[src/rtl/uart_pkg.sv]
// Package: uart_pkg
// Shared UART types and helpers for the transmitter and the PROM-loading
// receiver.
//   tx_state_t      transmitter FSM states (PARITY is used only when the
//                   parity option is compiled in)
//   FRAME_DATA_BITS data bits per frame
//   baud_divider()  clock cycles per line bit (integer division)
package uart_pkg;

  typedef enum logic [2:0] {
    IDLE,
    START,
    DATA,
    PARITY,
    STOP
  } tx_state_t;

  localparam int FRAME_DATA_BITS = 8;

  function automatic int baud_divider(input int clock_hz, input int baud);
    return clock_hz / baud;
  endfunction

endpackage

[src/rtl/uart_tx_fifo_if.sv]
// Interface: uart_tx_fifo_if
// Byte handshake and line-side status of the UART transmitter.
//   tx_data_i     byte offered by the source
//   tx_valid_i    byte offered; held with the data until accepted
//   tx_ready_o    transmitter FIFO can accept
//   tx_o          serial line, idle high
//   busy_o        frame in progress or FIFO non-empty
//   fifo_level_o  FIFO occupancy
// master: the byte source (CPU io_out path); slave: uart_tx_fifo.
interface uart_tx_fifo_if
  import uart_pkg::*;
#(
  parameter int FIFO_DEPTH = 2
);
  localparam int LEVEL_W = $clog2(FIFO_DEPTH) + 1;

  logic [FRAME_DATA_BITS-1:0] tx_data_i;
  logic                       tx_valid_i;
  logic                       tx_ready_o;
  logic                       tx_o;
  logic                       busy_o;
  logic [LEVEL_W-1:0]         fifo_level_o;

  modport master (
    output tx_data_i, tx_valid_i,
    input  tx_ready_o, tx_o, busy_o, fifo_level_o
  );

  modport slave (
    input  tx_data_i, tx_valid_i,
    output tx_ready_o, tx_o, busy_o, fifo_level_o
  );

endinterface

[src/rtl/uart_tx_fifo_byte_fifo.sv]
// Module: byte_fifo
// Small synchronous FIFO with asynchronous active-high reset.
//   clk, reset   clock / async reset (flushes contents)
//   push, push_data  write request; ignored while full
//   pop, pop_data    read request; pop_data shows the head (valid when !empty)
//   full, empty, level  status decoded from registered occupancy
// DEPTH must be a power of two so the pointers wrap by plain overflow.
module byte_fifo
  import uart_pkg::*;
#(
  parameter int DEPTH = 2,
  parameter int WIDTH = FRAME_DATA_BITS
) (
  input  logic                   clk,
  input  logic                   reset,
  input  logic                   push,
  input  logic [WIDTH-1:0]       push_data,
  input  logic                   pop,
  output logic [WIDTH-1:0]       pop_data,
  output logic                   full,
  output logic                   empty,
  output logic [$clog2(DEPTH):0] level
);

  localparam int PTR_W = $clog2(DEPTH);
  localparam logic [PTR_W:0] FULL_LEVEL = (PTR_W + 1)'(DEPTH);

  logic [WIDTH-1:0] mem [DEPTH];
  logic [PTR_W-1:0] wr_ptr_reg;
  logic [PTR_W-1:0] rd_ptr_reg;
  logic [PTR_W:0]   level_reg;
  logic             push_en;
  logic             pop_en;

  assign full     = (level_reg == FULL_LEVEL);
  assign empty    = (level_reg == '0);
  assign level    = level_reg;
  assign push_en  = push && !full;
  assign pop_en   = pop && !empty;
  // Head is read straight from the register array so the consumer can load
  // it on the same edge that pops it.
  assign pop_data = mem[rd_ptr_reg];

  always_ff @(posedge clk) begin
    if (push_en) begin
      mem[wr_ptr_reg] <= push_data;
    end
  end

  always_ff @(posedge clk or posedge reset) begin
    if (reset) begin
      wr_ptr_reg <= '0;
      rd_ptr_reg <= '0;
      level_reg  <= '0;
    end else begin
      if (push_en) begin
        wr_ptr_reg <= wr_ptr_reg + 1'b1;
      end
      if (pop_en) begin
        rd_ptr_reg <= rd_ptr_reg + 1'b1;
      end
      // Simultaneous push and pop leaves the occupancy unchanged.
      case ({push_en, pop_en})
        2'b10:   level_reg <= level_reg + 1'b1;
        2'b01:   level_reg <= level_reg - 1'b1;
        default: level_reg <= level_reg;
      endcase
    end
  end

endmodule

[src/rtl/uart_tx_fifo.sv]
// Module: uart_tx_fifo
// Buffered serial transmitter. Bytes accepted on the bus handshake are queued
// in a byte_fifo and sent LSB first as 8N1 frames (8E1 when the macro
// UART_TX_PARITY_EN is defined) at DIVIDER = CLOCK_HZ/BAUD clocks per bit.
//   clk    clock, all state on posedge
//   reset  asynchronous active-high; flushes the FIFO and aborts the frame
//   bus    uart_tx_fifo_if.slave: tx_data_i/tx_valid_i/tx_ready_o handshake,
//          tx_o line, busy_o, fifo_level_o
// Frames follow each other with no idle gap while the FIFO holds data.
module uart_tx_fifo
  import uart_pkg::*;
#(
  parameter int CLOCK_HZ   = 625,
  parameter int BAUD       = 78,
  parameter int FIFO_DEPTH = 2
) (
  input  logic           clk,
  input  logic           reset,
  uart_tx_fifo_if.slave  bus
);

  localparam int DIVIDER = baud_divider(CLOCK_HZ, BAUD);
  localparam int CNT_W   = (DIVIDER < 2) ? 1 : $clog2(DIVIDER);
  localparam int LEVEL_W = $clog2(FIFO_DEPTH) + 1;
  localparam logic [CNT_W-1:0] CNT_LAST = CNT_W'(DIVIDER - 1);
  localparam logic [2:0]       IDX_LAST = 3'(FRAME_DATA_BITS - 1);

  if (DIVIDER < 2) begin : g_bad_divider
    $error("uart_tx_fifo: CLOCK_HZ/BAUD must be at least 2");
  end
  if (FIFO_DEPTH < 2 || (FIFO_DEPTH & (FIFO_DEPTH - 1)) != 0) begin : g_bad_depth
    $error("uart_tx_fifo: FIFO_DEPTH must be a power of two >= 2");
  end

  tx_state_t                  state_reg;
  logic [CNT_W-1:0]           baud_cnt_reg;
  logic [2:0]                 bit_idx_reg;
  logic [FRAME_DATA_BITS-1:0] shift_reg;
  logic                       tx_reg;
`ifdef UART_TX_PARITY_EN
  logic                       parity_reg;
`endif

  logic [FRAME_DATA_BITS-1:0] fifo_head;
  logic                       fifo_full;
  logic                       fifo_empty;
  logic [LEVEL_W-1:0]         fifo_level;
  logic                       bit_end;
  logic                       pop_start;

  assign bit_end = (baud_cnt_reg == CNT_LAST);
  // A new frame starts from IDLE, or straight out of the last stop cycle.
  assign pop_start = !fifo_empty &&
                     ((state_reg == IDLE) || (state_reg == STOP && bit_end));

  byte_fifo #(
    .DEPTH (FIFO_DEPTH),
    .WIDTH (FRAME_DATA_BITS)
  ) u_fifo (
    .clk       (clk),
    .reset     (reset),
    .push      (bus.tx_valid_i),
    .push_data (bus.tx_data_i),
    .pop       (pop_start),
    .pop_data  (fifo_head),
    .full      (fifo_full),
    .empty     (fifo_empty),
    .level     (fifo_level)
  );

  always_ff @(posedge clk or posedge reset) begin
    if (reset) begin
      state_reg    <= IDLE;
      baud_cnt_reg <= '0;
      bit_idx_reg  <= '0;
      shift_reg    <= '0;
      tx_reg       <= 1'b1;
`ifdef UART_TX_PARITY_EN
      parity_reg   <= 1'b0;
`endif
    end else begin
      case (state_reg)
        IDLE: begin
          if (pop_start) begin
            state_reg    <= START;
            baud_cnt_reg <= '0;
            shift_reg    <= fifo_head;
`ifdef UART_TX_PARITY_EN
            parity_reg   <= ^fifo_head;
`endif
            tx_reg       <= 1'b0;
          end
        end

        START: begin
          if (bit_end) begin
            baud_cnt_reg <= '0;
            state_reg    <= DATA;
            tx_reg       <= shift_reg[0];
            shift_reg    <= {1'b0, shift_reg[FRAME_DATA_BITS-1:1]};
          end else begin
            baud_cnt_reg <= baud_cnt_reg + 1'b1;
          end
        end

        DATA: begin
          if (bit_end) begin
            baud_cnt_reg <= '0;
            if (bit_idx_reg == IDX_LAST) begin
              bit_idx_reg <= '0;
`ifdef UART_TX_PARITY_EN
              state_reg   <= PARITY;
              tx_reg      <= parity_reg;
`else
              state_reg   <= STOP;
              tx_reg      <= 1'b1;
`endif
            end else begin
              bit_idx_reg <= bit_idx_reg + 1'b1;
              tx_reg      <= shift_reg[0];
              shift_reg   <= {1'b0, shift_reg[FRAME_DATA_BITS-1:1]};
            end
          end else begin
            baud_cnt_reg <= baud_cnt_reg + 1'b1;
          end
        end

`ifdef UART_TX_PARITY_EN
        PARITY: begin
          if (bit_end) begin
            baud_cnt_reg <= '0;
            state_reg    <= STOP;
            tx_reg       <= 1'b1;
          end else begin
            baud_cnt_reg <= baud_cnt_reg + 1'b1;
          end
        end
`endif

        STOP: begin
          if (bit_end) begin
            baud_cnt_reg <= '0;
            if (pop_start) begin
              // Back-to-back: the next start bit follows the stop bit directly.
              state_reg <= START;
              shift_reg <= fifo_head;
`ifdef UART_TX_PARITY_EN
              parity_reg <= ^fifo_head;
`endif
              tx_reg    <= 1'b0;
            end else begin
              state_reg <= IDLE;
            end
          end else begin
            baud_cnt_reg <= baud_cnt_reg + 1'b1;
          end
        end

        default: begin
          state_reg    <= IDLE;
          baud_cnt_reg <= '0;
          tx_reg       <= 1'b1;
        end
      endcase
    end
  end

  assign bus.tx_o         = tx_reg;
  assign bus.tx_ready_o   = !fifo_full;
  assign bus.busy_o       = (state_reg != IDLE) || !fifo_empty;
  assign bus.fifo_level_o = fifo_level;

endmodule

[src/flat_wrapper.sv]
// flat-port wrapper written by rule: the top's interface ports become plain ports
module uart_tx_fifo_flat import uart_pkg::*;
#(
  parameter int CLOCK_HZ   = 625,
  parameter int BAUD       = 78,
  parameter int FIFO_DEPTH = 2
)
  (clk, reset, bus_tx_data_i, bus_tx_valid_i, bus_tx_ready_o, bus_tx_o, bus_busy_o, bus_fifo_level_o);
  uart_tx_fifo_if #(.FIFO_DEPTH(FIFO_DEPTH)) bus_i ();
  input  logic clk;
  input  logic reset;
  input wire logic [$bits(bus_i.tx_data_i)-1:0] bus_tx_data_i;
  input wire logic [$bits(bus_i.tx_valid_i)-1:0] bus_tx_valid_i;
  output wire logic [$bits(bus_i.tx_ready_o)-1:0] bus_tx_ready_o;
  output wire logic [$bits(bus_i.tx_o)-1:0] bus_tx_o;
  output wire logic [$bits(bus_i.busy_o)-1:0] bus_busy_o;
  output wire logic [$bits(bus_i.fifo_level_o)-1:0] bus_fifo_level_o;
  assign bus_i.tx_data_i = bus_tx_data_i;
  assign bus_i.tx_valid_i = bus_tx_valid_i;
  assign bus_tx_ready_o = bus_i.tx_ready_o;
  assign bus_tx_o = bus_i.tx_o;
  assign bus_busy_o = bus_i.busy_o;
  assign bus_fifo_level_o = bus_i.fifo_level_o;
  uart_tx_fifo #(.CLOCK_HZ(CLOCK_HZ), .BAUD(BAUD), .FIFO_DEPTH(FIFO_DEPTH)) u_core (.clk(clk), .reset(reset), .bus(bus_i));
endmodule
[config.mk]
export PLATFORM = asap7
export DESIGN_NAME = uart_tx_fifo_flat
export DESIGN_NICKNAME = d
export VERILOG_FILES = /design/src/rtl/uart_pkg.sv /design/src/rtl/uart_tx_fifo_if.sv /design/src/rtl/uart_tx_fifo_byte_fifo.sv /design/src/rtl/uart_tx_fifo.sv /design/src/flat_wrapper.sv
export SDC_FILE = /design/constraint.sdc
export NUM_CORES = 1
export LEC_CHECK = 0
export BUFFER_PORTS_ARGS = -buffer_cell BUFx2_ASAP7_75t_R
export CORE_UTILIZATION = 25
export CORNER = BC
export CTS_BUF_LIST = BUFx4_ASAP7_75t_R
export DETAILED_ROUTE_END_ITERATION = 16
export GPL_TIMING_DRIVEN = 0
export PLACE_DENSITY_LB_ADDON = 0.1
export SYNTH_ARGS = -nofsm -noshare
export SYNTH_HDL_FRONTEND = slang
export SYNTH_SLANG_ARGS = --single-unit
[constraint.sdc]
# times in ps, capacitances in fF
create_clock -name clk -period 330 [get_ports clk]
set_clock_uncertainty 15 [all_clocks]
set_input_delay 66 -clock clk [delete_from_list [all_inputs] [get_ports clk]]
set_output_delay 66 -clock clk [all_outputs]
set_load 10 [all_outputs]
* Word level (Yosys, flattened, before mapping) *
Memories as Yosys holds them, arrays and structs flattened.
Cells that the tools add are included.

cells by class
  $add $sub $neg = 6
  equal/unequal tests = 14
  mux-type cells = 26
  reductions and logical operators = 18

operators with widths
  kind                 number
  $mux 8               5
  $pmux 8 s4           1
  $mux 3               8
  $pmux 3 s4           1
  $reduce_and 5->1     2
  $eq 3x3->1 const B   3
  $mux 1               8
  $ne 2x1->1 const B   4
  $add 3x1->3 const B  2
  $pmux 3 s2           1
  $eq 2x2->1 const B   2
  $logic_and 1x1->1    4
  $ne 2x2->1 const B   2
  $pmux 1 s4           1
  $pmux 2 s2           1
  $reduce_bool 4->1    1
  $eq 3x1->1 const B   1
  $eq 3x2->1 const B   1
  $logic_not 3->1      1
  $reduce_and 3->1     1
  $reduce_bool 3->1    1
  $reduce_or 3->1      1
  $add 1x1->1 const B  2
  $add 2x1->2 const B  1
  7 further kinds      9

word-level totals
  register bits = 22
  bits in writable memories = 16
  input port bits = 11
  output and inout bits = 5
  word-level logic and storage cells = 73
  memories kept = 1

memories
  memory             words  bits a word  rd ports  clocked after Yosys merged registers in  wr ports  RTL line                      RTL
  u_core.u_fifo.mem  2      8            1         0                                        1         uart_tx_fifo_byte_fifo.sv:28  logic [WIDTH-1:0] mem [DEPTH];

* Depth between registers and ports, before layout *
Gate-level depths: netlist of run 1.

  word-level depth = 7
  gate-level depth with buffers = 7
  gate-level depth less buffers = 4

* Modules after synthesis *
Synthesis of run 1 repeated with hierarchy kept, for this count alone.

second synthesis, totals
  cells, all modules = 224
  area, all modules = 29.947 µm²

by module, submodules not included
  module        times used  cells each  area each (µm²)  sequential area each (µm²)
  uart_tx_fifo  1           120         16.053           6.823
  byte_fifo     1           104         13.895           6.182

* Worst setup path before layout of run 1 *
OpenSTA, ideal clock, no wires.

  path kind = flip-flop to output port
  from = register u_core.state_reg[1]
  to = output port bus_busy_o
  data arrival time = 129.9 ps
  data required time = 249.0 ps
  slack = 119.1 ps
  cell stages (with the launch flop) = 4
  path buffers = 1
  path through = DFFASRHQNx1 > BUFx3 > AND5x1 > INVx1

on the way
  word-level cells in the longest chain between the ends = 2

ends and longest elaborated chain
  what                      RTL line             RTL
  start: declaration        uart_tx_fifo.sv:35   tx_state_t state_reg;
  start signal: assignment  uart_tx_fifo.sv:73   state_reg <= IDLE;
  start signal: assignment  uart_tx_fifo.sv:85   state_reg <= START;
  start signal: assignment  uart_tx_fifo.sv:98   state_reg <= DATA;
  $reduce_bool 3->1         uart_tx_fifo.sv:170  assign bus.busy_o = (state_reg != IDLE) || !fifo_empty;
  $logic_or 1x1->1          uart_tx_fifo.sv:170
  end: declaration          flat_wrapper.sv:16   output wire logic [$bits(bus_i.busy_o)-1:0] bus_busy_o;

No other way between the ends.

* Worst setup path after layout of run 1 *
Same ends and word-level chain as after synthesis.

==> results of run 1 <==
-- kinds of logic after synthesis --
logic type,Yosys count,share of synthesized area (%)
flip-flops,38,44.3
buffers and inverters,31,8.04
other,1,0.149
AO/OA/AOI/OAI,61,23.9
XOR/XNOR,9,4.92
AND/OR/NAND/NOR,58,18.7
-- worst paths after layout --
kind	cells after the start	end	slack, ps	startpoint
worst max-delay path	4	bus_busy_o	56	u_core.state_reg[1]
worst min-delay path	2	u_core.u_fifo.mem[0][7]	20	bus_tx_data_i[7]
worst max register to register	4	u_core.shift_reg[7]	126	u_core.baud_cnt_reg[1]
worst min register to register	2	u_core.u_fifo.mem[1][5]	30	u_core.u_fifo.mem[1][5]
max in group asynchronous	2	u_core.bus.tx_o	201	reset
min in group asynchronous	2	u_core.u_fifo.rd_ptr_reg	41	reset
-- critical path, cell delays in order (launching register included) --
cell	delay [ps]
DFFASRHQNx1	45
BUFx3	21
AND5x1	39
INVx1	13
BUFx2	28
-- power by group through the flow --
| stage | Combinational, mW | Sequential, mW | Clock (mW) |
|---|---|---|---|
| after global routing | 0.198 | 0.259 | 0.119 |
| after CTS | 0.190 | 0.256 | 0.113 |
| after global placement | 0.189 | 0.262 | 0 |
| after detailed placement | 0.189 | 0.262 | 0 |
| after floorplan | 0.167 | 0.258 | 0 |
| final | 0.188 | 0.256 | 0.110 |
-- cell type report --
class                           count  area (um^2)
Fill cell                         540         79.3
Multi-Input combinational cell    128         14.0
Sequential cell                    38         13.0
Tap cell                           78         2.27
Buffer                             13         1.50
Timing Repair Buffer               15         1.09
Tie cell                           22        0.962
Inverter                           18        0.860
Clock buffer                        5        0.510
Clock inverter                      3        0.248
-- through the flow --
step | instances | hold slack [ps] | setup slack (ps) | util, %
after detailed placement | 312 | 29.7 | 104 | 29.6
after CTS | 320 | 19.0 | 55.4 | 30.3
after global placement | 312 | 29.7 | 104 | 29.6
final | 320 | 19.9 | 56.1 | 30.3
after global routing | 320 | 18.2 | 48.1 | 30.3
after floorplan | 219 | 28.5 | 119 | -
-- layer usage --
layer | vias up | global-route usage (%) | wire (um)
M1 | 753 | - | -
M2 | 1040 | 10.7 | 259
M3 | 55 | 8.77 | 271
M4 | 13 | 1.85 | 33
M5 | 0 | 1.43 | 12
M6 | 0 | 0 | 0
M7 | - | 0 | 0
-- placed cells by master, fill, tap and decap left out, types with 2 or more instances in the layout --
| master | instances |
|---|---|
| BUFx4f | 2 |
| OR4x1 | 10 |
| AO221x1 | 9 |
| AND2x2 | 9 |
| NOR3x1 | 2 |
| BUFx4 | 5 |
| INVx3 | 2 |
| OR3x1 | 6 |
| AO21x1 | 17 |
| NOR2x1 | 9 |
| OA21x2 | 17 |
| XOR2x2 | 7 |
| BUFx3 | 2 |
| BUFx6f | 6 |
| INVx1 | 15 |
| AND4x1 | 2 |
| OAI21x1 | 8 |
| INVx2 | 2 |
| XNOR2x2 | 2 |
| OA211x2 | 2 |
| NAND2x1 | 13 |
| DFFHQNx1 | 16 |
| AND3x1 | 3 |
| DFFASRHQNx1 | 22 |
| BUFx2 | 18 |
| TIEHIx1 | 22 |
==> impl_metrics.toml, run 1 <==
[synth]
synth_seq_cells = 38
yosysMostFrequentCell = "DFFASRHQNx1"
synthArstFlopShare_pct = 57.9
synth_flop_cell = "DFFASRHQNx1"
yosys.area.top_type_share_pct = 28.4
ys_seq_area_share_pct = 44.3
syn_area_um2 = 29.4
synthCells = 198
synth_top_area_cell = "DFFASRHQNx1"
netlist_top_cells_area = "DFFASRHQNx1 (28%), DFFHQNx1 (16%), OA21x2 (5.9%)"
ys_top_cells_by_count = "DFFASRHQNx1 (22), AO21x1 (17), OA21x2 (17), DFFHQNx1 (16), INVx1 (15)"
synth.distinct_cells = 37
avgSynthCellArea_um2 = 0.148
ys_warn_count = 1

[clocking]
cts_buffer_depth = 2
cts-resized-gates = 0
path_clk_slew_ps = 20
cts-root-buf = "BUFx4"
cts.sinks = 38
hold_buffers = 0
cts_tree = "built"
clk_latency_ps = 43
post-cts-setup-buffers = 0
numCtsBuffers = 5
ctsHtreeMaxLevel = 2

[global_route]
grt_pass1_vias = 1824
overflow = 0
grt_max_degree = 23
gr-usage-all-layers_pct = 4.64
grt_pass1_wl_um = 950

[final_layout]
postLayoutCellArea_um2 = 34.4
largest_register_ffs = 16
nets = 252
antenna_cells = 0
syn2layout_area_growth_pct = 17.2
drive_above_1_share_pct = 33.9

[job]
max_cap_viol_count = 0

[detailed_routing]
via_per_inst = 5.82
dr_total_vias = 1861
drt_pass1_iterations = 3
ant_nets = 0
wl_per_cell_um = 1.80
drc = 0
wl_um = 576
drtIter0Drc = 51

[floorplan]
core-area_um2 = 114
die_h_um = 12.8
initial_utilization_pct = 25.8
dieArea_um2 = 165
dieWidth_um = 12.8
ios = 16
num_rows = 39

[sta]
worst_pin_slew_ps = 150
period_needed_ps = 274
finalMaxSlewViolations = 0
fin_setup_tns_ps = 0
grt_setup_unrepaired = "false"
period_share_pct = 83.0
relSlewSlack_pct = 53.0
final_hold_viol_count = 0
fmax_ghz = 3.65
setup_viol = 0

[placement]
numPortBuffers = 15
dpl_cell_area_um2 = 33.7
place_congestion = 0.496
dp_hpwl_um = 401

[power_and_ir_drop]
ir_worst_vdd_v = 0.00250
switching_share_pct = 35.9
p_total_mw = 0.554
p_int_mw = 0.355
power_frac_seq_pct = 46.2
powerDensity_mw_per_mm2 = 16100
p_leak_nw = 20.1
p_switching_mw = 0.199
combPwrFrac_pct = 34.0
clkPwrFrac_pct = 19.8

[critical_path]
cp.arrival_ps = 193
critical_path.startpoint_type = "register"
cp_max_fo = 10
cp-end-kind = "output pin"
required_ps = 249
criticalPathCategory = "reg -> out"

[hold_path]
holdCritPathClass = "in -> reg"

[run_status]
status = "completed"
No activity file was read; power rests on OpenSTA's default activity.
==> run 2, diff against run 1 <==
clock period = 230 ps   (was 330 ps; I/O delays follow)
==> impl_metrics.toml, run 2 (synthesis results as in run 1) <==
[global_route]
grt_pass1_wl_um = 969
grt_pass1_vias = 1867
gr-usage-all-layers_pct = 4.73
overflow = 0
grt_max_degree = 23

[power_and_ir_drop]
ir_worst_vdd_v = 0.00439
p_leak_nw = 21.4
powerDensity_mw_per_mm2 = 23000

[critical_path]
cp.arrival_ps = 163
startpoint = "u_core.state_reg[0]"
crit_top_cell = "BUFx6f"
critPathCapture = "bus_busy_o"
cp_max_fo = 5
rr_startpoint = "u_core.state_reg[0]"
reg2reg_depth = 7
criticalPathCategory = "reg -> out"
crit_slowest_cell = "DFFASRHQNx1"
cp-end-kind = "output pin"
crit_chain = "BUFx6f, AND5x2, INVx2, BUFx6f"
r2r_setup_slack_ps = 20
r2r-end = "u_core.shift_reg[5]"
max_stage_delay_ps = 44
critical_path.startpoint_type = "register"
required_ps = 169

[detailed_routing]
m2_length_um = 269
drt_pass1_iterations = 3
wl_m3_um = 277
dr_wl_m4_um = 34
wl_um = 593
drtIter0Drc = 53
drc = 0
via_per_inst = 5.79
dr_total_vias = 1929
ant_nets = 0
wl_per_cell_um = 1.78

[final_layout]
largest_register_ffs = 16
nets = 265
final_util_pct = 31.5
drive_above_1_share_pct = 38.0
final_cell_mix = "BUFx2 (24), DFFASRHQNx1 (22), TIEHIx1 (22), OA21x2 (17), AO21x1 (17)"
syn2layout_area_growth_pct = 21.9
fillers = 545
final_common_cell = "BUFx2"
antenna_cells = 0

[placement]
dp_hpwl_um = 401
numPortBuffers = 15
place_congestion = 0.496
dpl_worst_slack_ps = 24.1

[floorplan]
die_h_um = 12.8
initial_utilization_pct = 25.8
core-area_um2 = 114
dieArea_um2 = 165
num_rows = 39
ios = 16
dieWidth_um = 12.8

[run_status]
status = "completed"

[clocking]
cts.sinks = 38
numCtsBuffers = 5
cts-root-buf = "BUFx4"
cts_buffer_depth = 2
clk_latency_ps = 43
cts_tree = "built"
ctsHtreeMaxLevel = 2
path_clk_slew_ps = 21

[sta]
period_needed_ps = 224
grt_setup_unrepaired = "false"
period_share_pct = 97.2
fmax_ghz = 4.47
setup_viol = 0
final_hold_viol_count = 0
relSlewSlack_pct = 52.3
finalMaxSlewViolations = 0
worst_pin_slew_ps = 153
fin_setup_tns_ps = 0
setup_ws_ps = 6.47

[job]
max_cap_viol_count = 0

[hold_path]
holdCritPathClass = "in -> reg"
hold_start = "bus_tx_data_i[2]"
-- run 2: cell count changes in the layout (fill, tap and decap cells not counted), sizes merged --
cell,before,now
BUF,33,46
-- run 2: layer usage --
layer  global-route usage (%)  share of wire, %  vias up
M7                          0                 0        -
M6                          0                 0        0
M5                       1.43               2.0        0
M4                       1.82               5.7       13
M3                       8.96                47       59
M2                       11.0                45     1078
M1                          -                 -      779
-- run 2: worst max-delay path: cells and delay by family (launching register included) --
family        cells  cell delay (ps)
flops             1               44
buf+inv           3               41
simple gates      1               33
-- run 2: final cells by class --
cell class | instances | area [um^2] | area share (%)
inverter | 18 | 0.875 | 2.44
clock inverter | 3 | 0.248 | 0.692
sequential | 38 | 13.0 | 36.3
timing repair buffer | 29 | 2.35 | 6.56
buffer | 12 | 1.44 | 4.03
multi-input combinational | 128 | 14.1 | 39.5
tap | 78 | 2.27 | 6.35
clock buffer | 5 | 0.510 | 1.43
tie | 22 | 0.962 | 2.69
-- run 2: timing repair --
action	CTS	global route
setup buffers	4	3
pin swaps	0	1
gates cloned	0	0
hold endpoints to repair	6	1
gates resized for setup	6	1
setup endpoints to repair	1	1
hold buffers	6	1
-- run 2: report_power, final --
group	internal [mW]	total [mW]	switching [mW]
Combinational	0.152	0.305	0.153
Sequential	0.320	0.362	0.0425
Clock	0.0605	0.157	0.0969
Total	0.532	0.825	0.293
-- run 2: worst min-delay path by stage --
stage	cells after the start	to
floorplan	2	u_core.u_fifo.mem[1][5]
global placement	2	u_core.u_fifo.mem[1][6]
detailed placement	2	u_core.u_fifo.mem[1][5]
CTS	2	u_core.u_fifo.mem[0][2]
global route	2	u_core.u_fifo.mem[0][2]
finish	2	u_core.u_fifo.mem[0][2]
-- run 2: metrics by stage --
stage	instance area [um^2]	hold slack, ps	power (mW)	cells
2_1_floorplan	30.3	28.5	0.609	219
3_3_place_gp	33.7	29.7	0.646	312
3_5_place_dp	33.7	29.7	0.646	312
4_1_cts	35.5	0.161	0.816	330
5_1_grt	35.8	0.0232	0.857	333
6_report	35.8	0.103	0.825	333
==> run 3, diff against run 2 <==
GPL_TIMING_DRIVEN = not set   (was 0)
==> impl_metrics.toml, run 3 (synthesis results as in run 1) <==
[global_route]
grt_max_degree = 17
grt_pass1_vias = 1814
gr-usage-all-layers_pct = 4.27
grt_pass1_wl_um = 896
overflow = 0

[power_and_ir_drop]
p_leak_nw = 20.4
ir_worst_vdd_v = 0.00463
powerDensity_mw_per_mm2 = 22400

[critical_path]
reg2reg_depth = 6
cp.arrival_ps = 161
required_ps = 169
crit_chain = "AND5x2, INVx1, BUFx3"
rr_startpoint = "u_core.state_reg[2]"
critical_path.startpoint_type = "register"
max_stage_delay_ps = 47
cp-end-kind = "output pin"
crit_slowest_cell = "DFFASRHQNx1"
path_buf_inv = 2
critical-path-top-delay-family = "flip-flops"
r2r-end = "u_core.shift_reg[7]"
cp_max_fo = 5
criticalPathCategory = "reg -> out"
r2r_setup_slack_ps = 11

[final_layout]
drive_above_1_share_pct = 37.1
antenna_cells = 0
largest_register_ffs = 16
syn2layout_area_growth_pct = 19.3
fillers = 535
final_cell_mix = "DFFASRHQNx1 (22), TIEHIx1 (22), BUFx2 (19), BUFx3 (18)"
nets = 261
stdcell_count = 329

[detailed_routing]
drc = 0
via_per_inst = 5.83
wl_per_cell_um = 1.65
drt_pass1_iterations = 4
wl_um = 543
drtIter0Drc = 40
ant_nets = 0
dr_total_vias = 1919

[placement]
post-place-cells = 310
place_congestion = 0.518
numPortBuffers = 15
dp_hpwl_um = 398

[hold_path]
holdCritPathClass = "in -> reg"
hold_start = "bus_tx_data_i[3]"
holdPathStages = 2
whs_endpoint = "u_core.u_fifo.mem[0][3]"

[floorplan]
ios = 16
die_h_um = 12.8
dieArea_um2 = 165
initial_utilization_pct = 25.8
num_rows = 39
core-area_um2 = 114
dieWidth_um = 12.8

[clocking]
cts_buffer_depth = 2
cts_tree = "built"
path_clk_slew_ps = 19
ctsHtreeMaxLevel = 2
cts.sinks = 38
numCtsBuffers = 5
clk_latency_ps = 43
cts-root-buf = "BUFx4"

[sta]
grt_setup_unrepaired = "false"
finalMaxSlewViolations = 0
final_hold_viol_count = 0
period_needed_ps = 222
worst_pin_slew_ps = 84.9
fmax_ghz = 4.51
fin_setup_tns_ps = 0
relSlewSlack_pct = 73.5
setup_viol = 0
period_share_pct = 96.4

[run_status]
status = "completed"

[job]
max_cap_viol_count = 0
## run 3: changes by cell type in the layout (fill, tap and decap cells not counted), sizes merged
cell and delta:
BUF -4
## run 3: area by class of cell
| class | instances | area (um^2) | share of cell area [%] |
|---|---|---|---|
| Clock inverter | 3 | 0.204 | 0.583 |
| Tie cell | 22 | 0.962 | 2.75 |
| Timing Repair Buffer | 37 | 2.96 | 8.45 |
| Sequential cell | 38 | 13.0 | 37.1 |
| Tap cell | 78 | 2.27 | 6.49 |
| Multi-Input combinational cell | 128 | 14.3 | 40.7 |
| Inverter | 18 | 0.860 | 2.46 |
| Clock buffer | 5 | 0.510 | 1.46 |
## run 3: routing by layer
layer / track usage [%] / routed length (um) / up-vias
M1: - / - / 770
M2: 10.0 / 246 / 1077
M3: 7.94 / 255 / 62
M4: 1.60 / 27 / 10
M5: 1.40 / 14 / 0
M6: 0 / 0 / 0
M7: 0 / 0 / -
## run 3: worst max-delay path by stage
stage                           startpoint                      end  slack, ps  cells after the start
finish                 u_core.state_reg[2]               bus_busy_o          8                      3
global route           u_core.state_reg[2]               bus_busy_o          2                      3
CTS                    u_core.state_reg[0]               bus_busy_o          4                      3
detailed placement     u_core.state_reg[1]      u_core.shift_reg[7]         13                      4
global placement       u_core.state_reg[1]      u_core.shift_reg[7]         13                      4
floorplan           u_core.u_fifo.level[1]  u_core.u_fifo.mem[1][0]         32                      4
## run 3: power breakdown
group | internal (mW) | leakage [nW] | switching, mW
clock | 0.0582 | 0.511 | 0.0905
combinational | 0.130 | 15.0 | 0.143
sequential | 0.320 | 4.85 | 0.0440
total | 0.508 | 20.4 | 0.278
## run 3: metrics by stage
stage	power, mW	utilization [%]	hold WS (ps)	cell area, um^2	worst slack (ps)
3_5_place_dp	0.634	29.1	29.5	33.1	12.7
6_report	0.786	30.8	1.21	35.0	8.30
3_3_place_gp	0.635	29.1	29.7	33.1	13.1
5_1_grt	0.816	30.8	0.169	35.0	1.80
2_1_floorplan	0.609	-	28.5	30.3	32.5
4_1_cts	0.790	30.3	0.146	34.5	3.76
## run 3: timing repair
item | 4_1_cts | 5_1_grt
hold buffers | 3 | 2
endpoints found under the hold margin | 3 | 2
setup endpoints to repair | 1 | 7
setup buffers | 3 | 3
resized for setup | 2 | 1
## run 3: worst register-to-register path, stage delays in order (launching register included)
cell and delay [ps]:
DFFASRHQNx1 47, BUFx3 17, BUFx3 18, AND2x4 17, AND4x1 46, NOR3x2 30
OAI21x1 15
